## config.mk

```make
export PLATFORM = ihp-sg13g2
export DESIGN_NAME = pipelined_adder
export DESIGN_NICKNAME = d
export VERILOG_FILES = /design/src/rtl/pipelined_adder.sv
export SDC_FILE = /design/constraint.sdc
export NUM_CORES = 1
export LEC_CHECK = 0
export BUFFER_PORTS_ARGS = -buffer_cell sg13g2_buf_4
export CORE_MARGIN = 20
export CORE_UTILIZATION = 40
export CTS_BUF_LIST = sg13g2_buf_4
export DETAILED_ROUTE_END_ITERATION = 8
export GPL_ROUTABILITY_DRIVEN = 0
export PLACE_DENSITY_LB_ADDON = 0.2
export SLEW_MARGIN = 20
export SYNTH_ARGS = -nofsm -noshare
export SYNTH_HDL_FRONTEND = slang
export SYNTH_SLANG_ARGS = --single-unit
```

## constraint.sdc

```tcl
create_clock -name clk -period 2.47 [get_ports clk]
set_input_delay 0.247 -clock clk [delete_from_list [all_inputs] [get_ports clk]]
set_output_delay 0.247 -clock clk [all_outputs]
set_load 0.02 [all_outputs]
```

## src/rtl/pipelined_adder.sv

```systemverilog
// -----------------------------------------------------------------------------
// pipelined_adder
//
// Pipelined add/subtract unit. The carry chain is cut into STAGES = WIDTH/GROUP
// registered stages; stage k resolves bit group k with a GROUP-bit carry
// look-ahead from the carry registered by stage k-1. One operation per cycle is
// accepted under a valid/ready handshake with full backpressure. Results leave
// in issue order.
//
//   add      : {C, answer} = operator_1 +  operator_2 +  operator_3
//   subtract : {C, answer} = operator_1 + ~operator_2 + ~operator_3
//
// Build option:
//   PIPE_ADDER_FLAGS_EN  when defined, adds the V (signed overflow) and
//                        Z (answer == 0) outputs and their registers.
//
// Parameters:
//   WIDTH  operand/result width, must be a multiple of GROUP
//   GROUP  bits resolved per pipeline stage
//
// Ports:
//   clk         clock, all state changes on the rising edge
//   rst         asynchronous active-high reset
//   flush       synchronous, drops every in-flight operation
//   in_valid    operation presented
//   in_ready    unit can accept this cycle (combinational from out_ready)
//   mode        0 = add, 1 = subtract
//   operator_1  first operand
//   operator_2  second operand
//   operator_3  carry-in for add, borrow-in for subtract
//   out_valid   result presented
//   out_ready   consumer accepts result
//   answer      result
//   C           carry-out of the MSB (for subtract, 1 = no borrow)
//   V           signed overflow            (PIPE_ADDER_FLAGS_EN only)
//   Z           answer == 0                (PIPE_ADDER_FLAGS_EN only)
// -----------------------------------------------------------------------------
module pipelined_adder #(
    parameter int WIDTH = 32,
    parameter int GROUP = 8
) (
    input  logic             clk,
    input  logic             rst,
    input  logic             flush,
    input  logic             in_valid,
    output logic             in_ready,
    input  logic             mode,
    input  logic [WIDTH-1:0] operator_1,
    input  logic [WIDTH-1:0] operator_2,
    input  logic             operator_3,
    output logic             out_valid,
    input  logic             out_ready,
    output logic [WIDTH-1:0] answer,
    output logic             C
`ifdef PIPE_ADDER_FLAGS_EN
    ,
    output logic             V,
    output logic             Z
`endif
);

    localparam int STAGES = WIDTH / GROUP;
    // Intermediate data registers exist for stages 0..STAGES-2; the last
    // stage's data lives in the output registers.
    localparam int PIPE_DEPTH = (STAGES > 1) ? STAGES - 1 : 1;

    // Per-stage payload. 'a' and 'b' carry the full operands forward (the
    // already-consumed low groups are never read again); 'res' collects the
    // resolved low groups; 'carry' is the carry into the next group.
    typedef struct packed {
        logic [WIDTH-1:0] a;
        logic [WIDTH-1:0] b;
        logic [WIDTH-1:0] res;
        logic             carry;
    } stage_t;

    stage_t             pipe_q    [PIPE_DEPTH];
    stage_t             src_stage [STAGES];
    stage_t             nxt_stage [STAGES];
    logic [STAGES-1:0]  valid_q;
    logic [STAGES-1:0]  src_valid;
    logic [STAGES-1:0]  adv;

    logic [WIDTH-1:0]   answer_q;
    logic               c_q;
`ifdef PIPE_ADDER_FLAGS_EN
    logic               v_q;
    logic               z_q;
`endif

    // GROUP-bit look-ahead add. Every carry is expanded directly from the bit
    // generate/propagate terms and the group carry-in, so no carry ripples
    // from one bit to the next. Returns {carry_out, sum}.
    function automatic logic [GROUP:0] group_add(
        input logic [GROUP-1:0] a,
        input logic [GROUP-1:0] b,
        input logic             cin
    );
        logic [GROUP-1:0] g;
        logic [GROUP-1:0] p;
        logic [GROUP:0]   c;
        logic             term;
        // NOTE: blocking assignments here (and in always_comb) because each
        // line consumes the value computed just above it; only always_ff
        // blocks use non-blocking assignments.
        g    = a & b;
        p    = a ^ b;
        c    = '0;
        c[0] = cin;
        for (int i = 0; i < GROUP; i++) begin
            term = cin;
            for (int j = 0; j <= i; j++) term = term & p[j];
            c[i+1] = term;
            for (int j = 0; j <= i; j++) begin
                term = g[j];
                for (int m = j + 1; m <= i; m++) term = term & p[m];
                c[i+1] = c[i+1] | term;
            end
        end
        return {c[GROUP], p ^ c[GROUP-1:0]};
    endfunction

    // Advance chain, evaluated from the output backwards: a stage may load
    // when it is empty or when its content moves on this cycle.
    always_comb begin
        logic nxt;
        adv = '0;
        nxt = !valid_q[STAGES-1] || out_ready;
        adv[STAGES-1] = nxt;
        for (int k = STAGES - 2; k >= 0; k--) begin
            nxt    = !valid_q[k] || nxt;
            adv[k] = nxt;
        end
    end

    assign in_ready = adv[0];

    // Stage inputs and the group each stage resolves.
    always_comb begin
        // NOTE: every combinational output gets a default before any
        // conditional/loop assignment so no latch can be inferred.
        src_stage = '{default: '0};
        nxt_stage = '{default: '0};
        src_valid = '0;

        // Stage 0 applies the subtract inversion to operand 2 and the
        // carry-in (borrow-in 1 becomes carry-in 0).
        src_stage[0].a     = operator_1;
        src_stage[0].b     = mode ? ~operator_2 : operator_2;
        src_stage[0].res   = '0;
        src_stage[0].carry = operator_3 ^ mode;
        src_valid[0]       = in_valid;

        for (int k = 1; k < STAGES; k++) begin
            src_stage[k] = pipe_q[k-1];
            src_valid[k] = valid_q[k-1];
        end

        for (int k = 0; k < STAGES; k++) begin
            nxt_stage[k] = src_stage[k];
            {nxt_stage[k].carry, nxt_stage[k].res[k*GROUP +: GROUP]} =
                group_add(src_stage[k].a[k*GROUP +: GROUP],
                          src_stage[k].b[k*GROUP +: GROUP],
                          src_stage[k].carry);
        end
    end

    // Valid bits and output registers. Flush clears only the valid bits, and
    // wins over a same-cycle input transfer.
    always_ff @(posedge clk or posedge rst) begin
        if (rst) begin
            valid_q  <= '0;
            answer_q <= '0;
            c_q      <= 1'b0;
`ifdef PIPE_ADDER_FLAGS_EN
            v_q      <= 1'b0;
            z_q      <= 1'b0;
`endif
        end else begin
            for (int k = 0; k < STAGES; k++) begin
                if (flush)       valid_q[k] <= 1'b0;
                else if (adv[k]) valid_q[k] <= src_valid[k];
            end
            // Output registers only load with a real operation, so they hold
            // steady while stalled and across bubbles.
            if (adv[STAGES-1] && src_valid[STAGES-1]) begin
                answer_q <= nxt_stage[STAGES-1].res;
                c_q      <= nxt_stage[STAGES-1].carry;
`ifdef PIPE_ADDER_FLAGS_EN
                v_q      <= (nxt_stage[STAGES-1].a[WIDTH-1] == nxt_stage[STAGES-1].b[WIDTH-1]) &&
                            (nxt_stage[STAGES-1].res[WIDTH-1] != nxt_stage[STAGES-1].a[WIDTH-1]);
                z_q      <= (nxt_stage[STAGES-1].res == '0);
`endif
            end
        end
    end

    // NOTE: intermediate data registers are deliberately not reset; their
    // contents are ignored whenever the matching valid bit is 0, so reset
    // only needs to reach the valid bits and the visible outputs.
    always_ff @(posedge clk) begin
        for (int k = 0; k < STAGES - 1; k++) begin
            if (adv[k] && src_valid[k]) pipe_q[k] <= nxt_stage[k];
        end
    end

    assign out_valid = valid_q[STAGES-1];
    assign answer    = answer_q;
    assign C         = c_q;
`ifdef PIPE_ADDER_FLAGS_EN
    assign V         = v_q;
    assign Z         = z_q;
`endif

endmodule

```

# Word-level counts from Yosys, hierarchy flattened
# Memories as Yosys holds them, arrays and structs flattened.
# Index checks and enable logic that the tools add are counted.
# Widths: inputs -> output; s select.
dict set report word_totals {
  ram_bits 291
  mem_count 1
  word_cells 340
  reg_bits 37
}
# name words width rd rd_clocked_by_memory_dff wr line
set memory_table {}
lappend memory_table {pipe_q 3 97 3 0 3 77} ;# stage_t pipe_q [PIPE_DEPTH];
dict set report classes {
  n_mux 15
  n_reduce_logical 16
  bitwise 302
}
# cell count
set op_table {}
lappend op_table {{$and 1x1->1} 144}
lappend op_table {{$or 1x1->1} 144}
lappend op_table {{$xor 8x8->8} 8}
lappend op_table {{$and 8x8->8} 4}
lappend op_table {{$mux 32} 1}
lappend op_table {{$not 32->32} 1}
lappend op_table {{$mux 1} 14}
lappend op_table {{$reduce_bool 2->1} 4}
lappend op_table {{$logic_and 1x1->1} 4}
lappend op_table {{$logic_not 1->1} 4}
lappend op_table {{$logic_or 1x1->1} 4}
lappend op_table {{$xor 1x1->1} 1}

# Longest topological paths before layout
# Gate-level depths: netlist (run 1).
dict set report depth {
  word_depth 19
  depth_mapped 10
  ltp_nobuf 7
}

# Least setup slack after synthesis (run 1)
# OpenSTA, ideal clock, no wires.
dict set report synth_timing {
  path_kind {input to register}
  from {input port out_ready}
  to {memory pipe_q[0][78] (netlist name)}
  cell_stages 9
  arrival_time_ns 1.237
  n_path_buf 5
  setup_time_ns 0.122
  required_ns 2.348
  slack_ns 1.111
  cell_sequence {nand3b_1 > buf_1 > or3_1 > buf_2 > nand2_1 > buf_4 > buf_4 > buf_2 > mux2_1}
}
# item line
set synth_lines {}
lappend synth_lines {{start: declaration} 52} ;# input logic out_ready,
lappend synth_lines {{end: declaration} 77}

==> impl_metrics.yaml, run 1 <==
floorplan:
  core_um2: 39700
  die_w_um: 242
  start_util_pct: 41.2
  die_h_um: 242
  tapCellCount: 0
  ios: 106
  dieArea_um2: 58700
  core.rowCount: 52
pwr:
  swShare_pct: 20.6
  p_clk_share_pct: 16.9
  vdd_ir_drop_max_mv: 14.8
  powerDensity_nw_per_um2: 430
  internal_power_mw: 6.71
  p_leak_nw: 1370
  p_switching_mw: 1.75
  seqPwrFrac_pct: 64.1
  p_comb_share_pct: 19.0
  finalPower_mw: 8.46
route:
  drt_iter0_drc: 230
  drc: 0
  wl_mm: 25.0
  wl_per_cell_um: 22.0
  wl_metal2_mm: 13.9
  route.metal4.wl_um: 228
  top_layer_used: "Metal5"
  dr.pass1.iters: 4
  ant_nets: 0
  vias: 5947
  route.metal3.wl_mm: 10.9
  viasPerCell: 5.24
yosys:
  yosysTopAreaCellShare_pct: 55.1
  avgSynthCellArea_um2: 19.8
  synth_compound_area_share_pct: 8.24
  ys_ff_latch: 184
  yosysMostFrequentCell: "dfrbpq_1"
  synthDistinctLibCells: 35
  synth-simple-area-share_pct: 11.7
  yosys_warnings: 2
  ys.flop_type: "dfrbpq_1"
  netlist.top_cell.by_area: "dfrbpq_1"
  synth_area_um2: 16400
  synth_comb_area_leader: "multiplexers"
  synthMuxAreaShare_pct: 13.1
  ys_seq_area_share_pct: 55.1
  synth.area.top_cells: "dfrbpq_1, mux2_1, xnor2_1, o21ai_1, nand2_1"
  synth_xor_area_share_pct: 7.62
  synth_cells: 828
  synthTopCellsByCount: "dfrbpq_1, mux2_1, nand2_1, o21ai_1, xnor2_1"
run_status:
  violations: "fanout limit"
  outcome: "finished with violations"
cts:
  cts_tree: "done"
  post_cts_resized: 0
  clkTransAtPathRegs_ns: 0.05
  clock-sinks: 184
  clk_latency_ns: 0.39
  cts-buffers-inserted: 49
  cts_root_buf: "buf_4"
  clockBufferDepth: 3
  htree_levels: 5
grt:
  grt_max_degree: 17
  grt_pass1_vias: 6285
  gr-usage-all-layers_pct: 5.71
  overflow: 0
  grt_pass1_wl_mm: 39.4
  antenna_found_initial: 0
timing:
  fin_ws_ns: 0.785
  max_freq_ghz: 0.593
  holdWs_ns: 0.0472
  finalCritPeriodShare_pct: 68.2
  drv_fanout: 1
  finalSetupTns_ns: 0
  finalHoldViolations: 0
  final.min_clock_period_ns: 1.68
  slew_headroom_pct: 82.4
  drv_slew: 0
  finClkSkew_ns: 0.00853
  setup_violations: 0
  grt_setup_unrepaired: "no"
  worst_slew_pin_slew_ns: 0.440
worst_setup_path:
  critical-path-slowest-cell: "or3_1"
  r2r_start: "valid_q[2]"
  crit_family: "simple AND/OR/NAND/NOR gates"
  worstPathArrival_ns: 1.96
  crit_start: "valid_q[2]"
  critPathMaxStageDelay_ns: 0.23
  cp-end-kind: "flip-flop"
  reg2reg_slack_ns: 0.79
  critPathCapture: "pipe_q[0][90]"
  cp_max_fo: 8
  cp-start-kind: "flip-flop"
  crit_top_cell: "buf_1"
  path_cells: "nand3b_1 > or3_1 > nand2_1 > buf_1 > buf_2 > buf_1 > mux2_1"
  worst_ep_required_time_ns: 2.74
  reg2reg_depth: 7
  cp_num_cells: 7
  critPathBufInv: 3
  reg2reg_to: "pipe_q[0][90]"
  worstSetupPathType: "flip-flop to flip-flop"
final_layout:
  fillers: 2243
  diodes: 0
  nets: 1201
  multi_input_area_um2: 6650
  syn_to_final_growth_pct: 20.0
  drive_gt1_share_pct: 14.3
  fin_cells: 1136
  final_util_pct: 49.5
  final_area_um2: 19700
  seqCellArea_um2: 9010
placement:
  dp_cells: 1067
  io_buffers: 105
  dpl_cell_area_um2: 18700
  dp_hpwl_mm: 19.7
  pre_cts_ws_ns: 0.690
run:
  drv_cap: 0
hold_path:
  hp-class: "input pin to flip-flop"
==> final cells by class <==
cell class / count / share of cell area (%)
repair buffers: 164 / 10.5
multi-input cells: 566 / 33.8
tie cells: 147 / 5.43
inverters: 18 / 0.499
clock buffers: 49 / 3.62
clock inverters: 8 / 0.222
flip-flops and latches: 184 / 45.9
==> flip-flops by register name, summed over array words and instances, names as in the netlist <==
name and cells:
pipe_q 147, C 1, answer 32, valid_q 4
==> power groups by stage <==
stage / Sequential, mW / Combinational [mW] / Clock [mW]
after floorplan: 5.49 / 1.01 / 0
after global routing: 5.51 / 1.77 / 1.61
after detailed placement: 5.50 / 1.61 / 0
after CTS: 5.45 / 1.61 / 1.48
final: 5.42 / 1.61 / 1.43
after global placement: 5.48 / 1.59 / 0
==> metal layers <==
| layer | GRT usage [%] | up-vias |
|---|---|---|
| Metal1 | - | 3429 |
| Metal5 | 0 | - |
| Metal4 | 0 | 2 |
| Metal2 | 14.2 | 2457 |
| Metal3 | 9.15 | 59 |
==> cell usage in the layout (no fill, tap or decap), types with 3 or more instances in the layout <==
master         instances
buf_2                  4
buf_1                 43
buf_4                154
nor2b_1                7
dlygate4sd3_1         12
and2_1                 8
nand4_1                8
xnor2_1               60
a21oi_1               42
nor3_1                11
inv_1                 26
nand3_1               18
nand2_1               84
xor2_1                26
tiehi                147
o21ai_1               75
mux2_1               118
and3_1                 6
nor4_1                 5
or4_1                  3
or3_1                  3
dfrbpq_1             184
a22oi_1               10
a221oi_1               6
or2_1                  9
a21o_1                 5
nand2b_1              18
nor2_1                35
==> kinds of logic after synthesis <==
kind of cell	after synthesis
other cells	1
buf+inv	77
mux	118
xor+xnor	86
simple gates	222
flops	184
compound gates	140
==> what timing repair did <==
action,CTS,global route
hold buffers,1,11
hold endpoints to repair,4,11
setup buffers,0,0
==> how the worst min path moves through the flow <==
stage	from	slack (ns)	cells after the start	to
2_1_floorplan	pipe_q[0][49]	0.26	2	pipe_q[0][49]
3_3_place_gp	pipe_q[0][108]	0.27	2	pipe_q[0][108]
3_5_place_dp	pipe_q[0][109]	0.28	2	pipe_q[0][109]
4_1_cts	in_valid	0.006	3	valid_q[0]
5_1_grt	operator_1[24]	0.002	2	pipe_q[0][89]
6_report	operator_1[8]	0.05	2	pipe_q[0][73]
Power figures use the tool's default switching activity.
==> run 2, diff against run 1 <==
--- a/config.mk
+++ b/config.mk
@@ -5,6 +5,7 @@
 export SDC_FILE = /design/constraint.sdc
 export NUM_CORES = 1
 export LEC_CHECK = 0
+export ABC_AREA = 1
 export BUFFER_PORTS_ARGS = -buffer_cell sg13g2_buf_4
 export CORE_MARGIN = 20
 export CORE_UTILIZATION = 40
==> constraint.sdc (replaced) <==
create_clock -name clk -period 1.7 [get_ports clk]
set_input_delay 0.17 -clock clk [delete_from_list [all_inputs] [get_ports clk]]
set_output_delay 0.17 -clock clk [all_outputs]
set_load 0.02 [all_outputs]
==> run 2 against run 1 <==
Against the previous run:
- count of clock-buffer cells in the layout is the same
- area after synthesis shrank 9.5%
- the flow still finishes with violations (fanout limit)
- sequential share of layout area grew 0.79 points
- maximum frequency grew 13%
- first-iteration DRC count shrank 53%
- non-clock buffer count grew 55
- sequential cell count is the same
- critical endpoint is now pipe_q[0][218]
- core utilization grew 3.8 points
- clock skew grew 0.00065 ns
- cell count shrank 0.53%
==> impl_metrics.yaml, run 2 <==
grt:
  overflow: 0
  grt_max_degree: 17
  antenna_found_initial: 0
  grt_pass1_vias: 5906
  gr-usage-all-layers_pct: 5.94
  grt_pass1_wl_mm: 37.3
timing:
  finalCritPeriodShare_pct: 87.9
  finalHoldViolations: 0
  worst_slew_pin_slew_ns: 0.300
  holdWs_ns: 0.0204
  final.min_clock_period_ns: 1.49
  drv_slew: 0
  finalSetupTns_ns: 0
  finClkSkew_ns: 0.00918
  setup_violations: 0
  max_freq_ghz: 0.669
  grt_setup_unrepaired: "no"
  slew_headroom_pct: 88.1
  drv_fanout: 1
run_status:
  outcome: "finished with violations"
  violations: "fanout limit"
route:
  ant_nets: 0
  wl_metal2_mm: 12.8
  drt_iter0_drc: 108
  wl_per_cell_um: 20.8
  dr.pass1.iters: 4
  vias: 5417
  route.metal4.wl_um: 113
  wl_mm: 23.5
  viasPerCell: 4.79
  drc: 0
  route.metal3.wl_mm: 10.6
floorplan:
  die_w_um: 233
  die_h_um: 233
  dieArea_um2: 54100
  tapCellCount: 0
  core.rowCount: 50
  ios: 106
  core_um2: 36300
  start_util_pct: 40.8
yosys:
  ys.flop_type: "dfrbpq_1"
  ys_ff_latch: 184
  synth.area.top_cells: "dfrbpq_1, mux2_1, nand2_1, xnor2_1, a21oi_1"
  synthTopCellsByCount: "dfrbpq_1, nand2_1, mux2_1, a21oi_1, nor2_1"
  avgSynthCellArea_um2: 20.0
  ys_seq_area_share_pct: 60.8
  netlist.top_cell.by_area: "dfrbpq_1"
  yosysTopAreaCellShare_pct: 60.8
  yosysMostFrequentCell: "dfrbpq_1"
  synth_area_um2: 14800
  synthDistinctLibCells: 23
  synth_cells: 741
  yosys_warnings: 2
cts:
  cts_root_buf: "buf_4"
  cts_tree: "done"
  clk_latency_ns: 0.40
  htree_levels: 5
  cts-buffers-inserted: 49
  clkTransAtPathRegs_ns: 0.04
  clock-sinks: 184
  clockBufferDepth: 3
final_layout:
  fillers: 1991
  top_register: "pipe_q"
  nets: 1195
  syn_to_final_growth_pct: 30.3
  diodes: 0
  largest_reg_flops: 147
  final_area_um2: 19300
  final_util_pct: 53.2
  fin_cells: 1130
  final_common_cell: "dfrbpq_1"
  final_cell_mix: "dfrbpq_1, buf_4, tiehi, nand2_1, mux2_1"
  drive_gt1_share_pct: 16.0
hold_path:
  min_path_cells: 3
  min_from: "operator_2[13]"
  min_to: "pipe_q[0][46]"
  hp-class: "input pin to flip-flop"
worst_setup_path:
  reg2reg_slack_ns: 0.21
  worstPathArrival_ns: 1.77
  cp-start-kind: "flip-flop"
  cp-end-kind: "flip-flop"
  r2r_start: "pipe_q[0][178]"
  worst_ep_required_time_ns: 1.98
  reg2reg_to: "pipe_q[0][218]"
  cp_max_fo: 3
  reg2reg_depth: 17
  worstSetupPathType: "flip-flop to flip-flop"
placement:
  dp_cells: 1022
  dpl_cell_area_um2: 17700
  dp_hpwl_mm: 18.1
  io_buffers: 105
pwr:
  p_leak_nw: 1190
  powerDensity_nw_per_um2: 618
  vdd_ir_drop_max_mv: 15.8
run:
  drv_cap: 0
## run 2: changes by cell type after synthesis, sizes merged, moves of 11 or more
cell / change
nand2: +43
mux2: -33
inv: +28
buf: -26
o21ai: -26
nor2: +19
nand2b: -17
a21oi: +11
nor3: -11
xnor2: -11
## run 2: timing repair
item                                    in CTS  in global routing
endpoints found under the setup margin       0                  6
setup buffers                                0                  1
hold buffers                                48                  2
hold endpoints to repair                    49                  2
resized for setup                            0                  2
## run 2: worst max-delay path by stage
stage	start	to	slack, ns	cells after the start
2_1_floorplan	valid_q[3]	pipe_q[0][0]	0.29	11
3_3_place_gp	out_ready	pipe_q[0][6]	0.19	12
3_5_place_dp	out_ready	pipe_q[0][6]	0.14	12
4_1_cts	valid_q[3]	pipe_q[0][3]	0.13	11
5_1_grt	pipe_q[0][178]	pipe_q[0][218]	0.01	17
6_report	pipe_q[0][178]	pipe_q[0][218]	0.21	17
## run 2: cells by family (layout without fill, tap and decap cells)
| group | count (synthesis) | count (layout) | share of synthesized area, % |
|---|---|---|---|
| AO/OA/AOI/OAI | 109 | 109 | 6.78 |
| XOR/XNOR | 82 | 82 | 8.03 |
| buffers and inverters | 79 | 322 | 3.65 |
| flip-flops | 184 | 184 | 60.8 |
| multiplexers | 85 | 85 | 10.4 |
| other | 1 | 147 | 0.0490 |
| AND/OR/NAND/NOR | 201 | 201 | 10.3 |
## run 2: critical path, cell delays in order, from the launching register on
cell and delay, ns:
dfrbpq_1 0.22, xnor2_1 0.13, nor2_1 0.06, a21oi_1 0.10, nand2_1 0.09, nand3_1 0.06, nand2_1 0.09, nand2_1 0.06
nand2_2 0.07, nand2_1 0.04, nand2_1 0.08, nand2_1 0.05, nand2_1 0.07, nand2_1 0.06, nand2_1 0.07, nand2_2 0.04
nand3_1 0.07, nand2_1 0.04
## run 2: cell type report
| cell class | instances | area [um^2] | share of cell area, % |
|---|---|---|---|
| clock buffers | 49 | 711 | 3.68 |
| clock inverters | 8 | 43.5 | 0.225 |
| inverters | 46 | 250 | 1.30 |
| multi-input cells | 477 | 5270 | 27.3 |
| flip-flops and latches | 184 | 9010 | 46.7 |
| tie cells | 147 | 1070 | 5.52 |
| repair buffers | 219 | 2960 | 15.3 |
## run 2: through the flow
step | setup slack, ns | power (mW)
finish | 0.206 | 11.9
global route | 0.0127 | 12.6
CTS | 0.132 | 12.1
detailed placement | 0.144 | 9.91
global placement | 0.185 | 9.87
floorplan | 0.292 | 8.95
## run 2: power breakdown
part / switching (mW) / internal [mW]
Combinational: 0.991 / 1.22
Sequential: 0.409 / 7.24
Clock: 1.02 / 1.07
## run 2: metal layers
metal	global-route usage (%)	vias up	part of all wire, %
Metal1	-	3190	-
Metal2	14.2	2215	54
Metal3	9.99	12	45
Metal4	0	0	0.48
Metal5	0	-	0
==> run 3, diff against run 2 <==
--- a/config.mk
+++ b/config.mk
@@ -6,11 +6,11 @@
 export NUM_CORES = 1
 export LEC_CHECK = 0
 export ABC_AREA = 1
-export BUFFER_PORTS_ARGS = -buffer_cell sg13g2_buf_4
 export CORE_MARGIN = 20
 export CORE_UTILIZATION = 40
 export CTS_BUF_LIST = sg13g2_buf_4
 export DETAILED_ROUTE_END_ITERATION = 8
+export DONT_BUFFER_PORTS = 1
 export GPL_ROUTABILITY_DRIVEN = 0
 export PLACE_DENSITY_LB_ADDON = 0.2
 export SLEW_MARGIN = 20
==> constraint.sdc (replaced) <==
create_clock -name clk -period 1.7 [get_ports clk]
set_input_delay 0.17 -clock clk [delete_from_list [all_inputs] [get_ports clk]]
set_output_delay 0.17 -clock clk [all_outputs]
set_load 0.1 [all_outputs]
==> run 3 against run 2 <==
Against the previous run:
- the flow still finishes with violations (fanout limit)
- non-clock buffer count decreased by 80
- first-iteration DRC count increased by 24%
- largest power group unchanged
- highest routed layer unchanged
- clock power is essentially flat
- critical endpoint is now in_ready
- register-to-register slack got worse by 0.02 ns
==> impl_metrics.yaml, run 3 (synthesized netlist as in run 2, its figures left out) <==
pwr:
  finalPower_mw: 12.6
  powerDensity_nw_per_um2: 691
  vdd_ir_drop_max_mv: 10.8
  p_leak_nw: 1240
final_layout:
  final_cell_mix: "dfrbpq_1, tiehi, nand2_1, mux2_1, dlygate4sd3_1"
  seqCellArea_um2: 9020
  fillers: 2043
  drive_gt1_share_pct: 7.43
  syn_to_final_growth_pct: 22.7
  top_register: "pipe_q"
  diodes: 0
  final_common_cell: "dfrbpq_1"
  multi_input_area_um2: 5280
  nets: 1115
  fin_cells: 1050
  largest_reg_flops: 147
timing:
  finalSetupTns_ns: 0
  setup_violations: 0
  finalHoldViolations: 0
  holdWs_ns: 0.0326
  final.min_clock_period_ns: 1.57
  slew_headroom_pct: 80.6
  drv_slew: 0
  worst_slew_pin_slew_ns: 0.486
  finClkSkew_ns: 0.00710
  finalCritPeriodShare_pct: 92.6
  fin_ws_ns: 0.126
  max_freq_ghz: 0.635
  drv_fanout: 1
hold_path:
  hp-class: "input pin to flip-flop"
  min_path_cells: 3
route:
  ant_nets: 0
  wl_per_cell_um: 22.0
  viasPerCell: 4.89
  wl_metal2_mm: 12.3
  wl_mm: 23.1
  route.metal3.wl_mm: 10.5
  drt_iter0_drc: 134
  drc: 0
  route.metal4.wl_um: 221
  dr.pass1.iters: 4
  vias: 5138
placement:
  io_buffers: 0
  pre_cts_ws_ns: 0.127
  dp_hpwl_mm: 17.2
  dp_cells: 913
grt:
  antenna_found_initial: 0
  grt_max_degree: 34
  gr-usage-all-layers_pct: 5.81
  overflow: 0
  grt_pass1_wl_mm: 36.2
  grt_pass1_vias: 5562
worst_setup_path:
  cp-start-kind: "flip-flop"
  cp_num_cells: 7
  crit_family: "buffers and inverters"
  reg2reg_depth: 17
  critPathBufInv: 3
  cp-end-kind: "output pin"
  critical-path-slowest-cell: "buf_1"
  worstSetupPathType: "flip-flop to output pin"
  cp_max_fo: 3
  critPathMaxStageDelay_ns: 0.32
  path_cells: "nor2b_2 > inv_1 > nor2_1 > inv_1 > nor2_1 > nand2_2 > buf_1"
  worstPathArrival_ns: 1.40
  worst_ep_required_time_ns: 1.53
run_status:
  violations: "fanout limit"
  outcome: "finished with violations"
floorplan:
  start_util_pct: 40.8
  dieArea_um2: 54100
  core.rowCount: 50
  core_um2: 36300
  die_w_um: 233
  tapCellCount: 0
  die_h_um: 233
  ios: 106
cts:
  clk_latency_ns: 0.39
  clockBufferDepth: 3
  cts_root_buf: "buf_4"
  clock-sinks: 184
  htree_levels: 5
  cts-buffers-inserted: 49
  clkTransAtPathRegs_ns: 0.04
  cts_tree: "done"
run:
  drv_cap: 0
-- run 3: cell types whose count changed in the layout (fill, tap and decap cells not counted), sizes merged --
cell and change:
buf -108, dlygate4sd3 +28
-- run 3: final timing paths --
path	startpoint	to	slack, ns
max in group asynchronous	rst	answer[28]	1.24
hold reg to reg	pipe_q[0][192]	pipe_q[0][289]	0.29
min in group asynchronous	rst	valid_q[2]	0.06
setup reg to reg	pipe_q[0][146]	pipe_q[0][218]	0.19
setup / recovery	valid_q[3]	in_ready	0.13
hold / removal	operator_1[2]	pipe_q[0][3]	0.03
-- run 3: per-stage QoR --
step / area [um^2] / util (%)
floorplan: 15900 / -
global route: 18200 / 50.1
detailed placement: 16100 / 44.5
finish: 18200 / 50.1
global placement: 16100 / 44.5
CTS: 18200 / 50.1
-- run 3: repair_timing --
action,CTS,global route
setup buffers,0,2
hold endpoints to repair,53,0
hold buffers,78,0
endpoints found under the setup margin,0,3
gates resized for setup,0,2
-- run 3: layout make-up --
cell class,count,share of cell area (%)
Clock buffer,49,3.91
Timing Repair Buffer,139,10.0
Clock inverter,8,0.239
Tie cell,147,5.87
Inverter,46,1.38
Multi-Input combinational cell,477,29.0
Sequential cell,184,49.6
-- run 3: metal layers --
metal | vias up | share of wire [%] | GRT usage, %
Metal1 | 3031 | - | -
Metal5 | - | 0 | 0
Metal3 | 28 | 46 | 9.69
Metal2 | 2079 | 53 | 14.0
Metal4 | 0 | 0.96 | 0.0563
-- run 3: power breakdown --
part | internal, mW | switching [mW]
Clock | 1.07 | 1.01
Combinational | 0.872 | 0.716
Sequential | 7.24 | 1.67
-- run 3: worst reg2reg max path, stage delays in order, from the launching register on --
cell	delay [ns]
dfrbpq_1	0.21
xnor2_1	0.12
nor2_1	0.06
a21oi_1	0.10
nand2_1	0.09
nand3_1	0.06
nand2_1	0.09
nand2_1	0.06
nand2_2	0.07
nand2_1	0.04
nand2_1	0.08
nand2_1	0.05
nand2_1	0.08
nand2_1	0.06
nand2_1	0.07
nand2_2	0.04
nand3_1	0.07
nand2_1	0.04
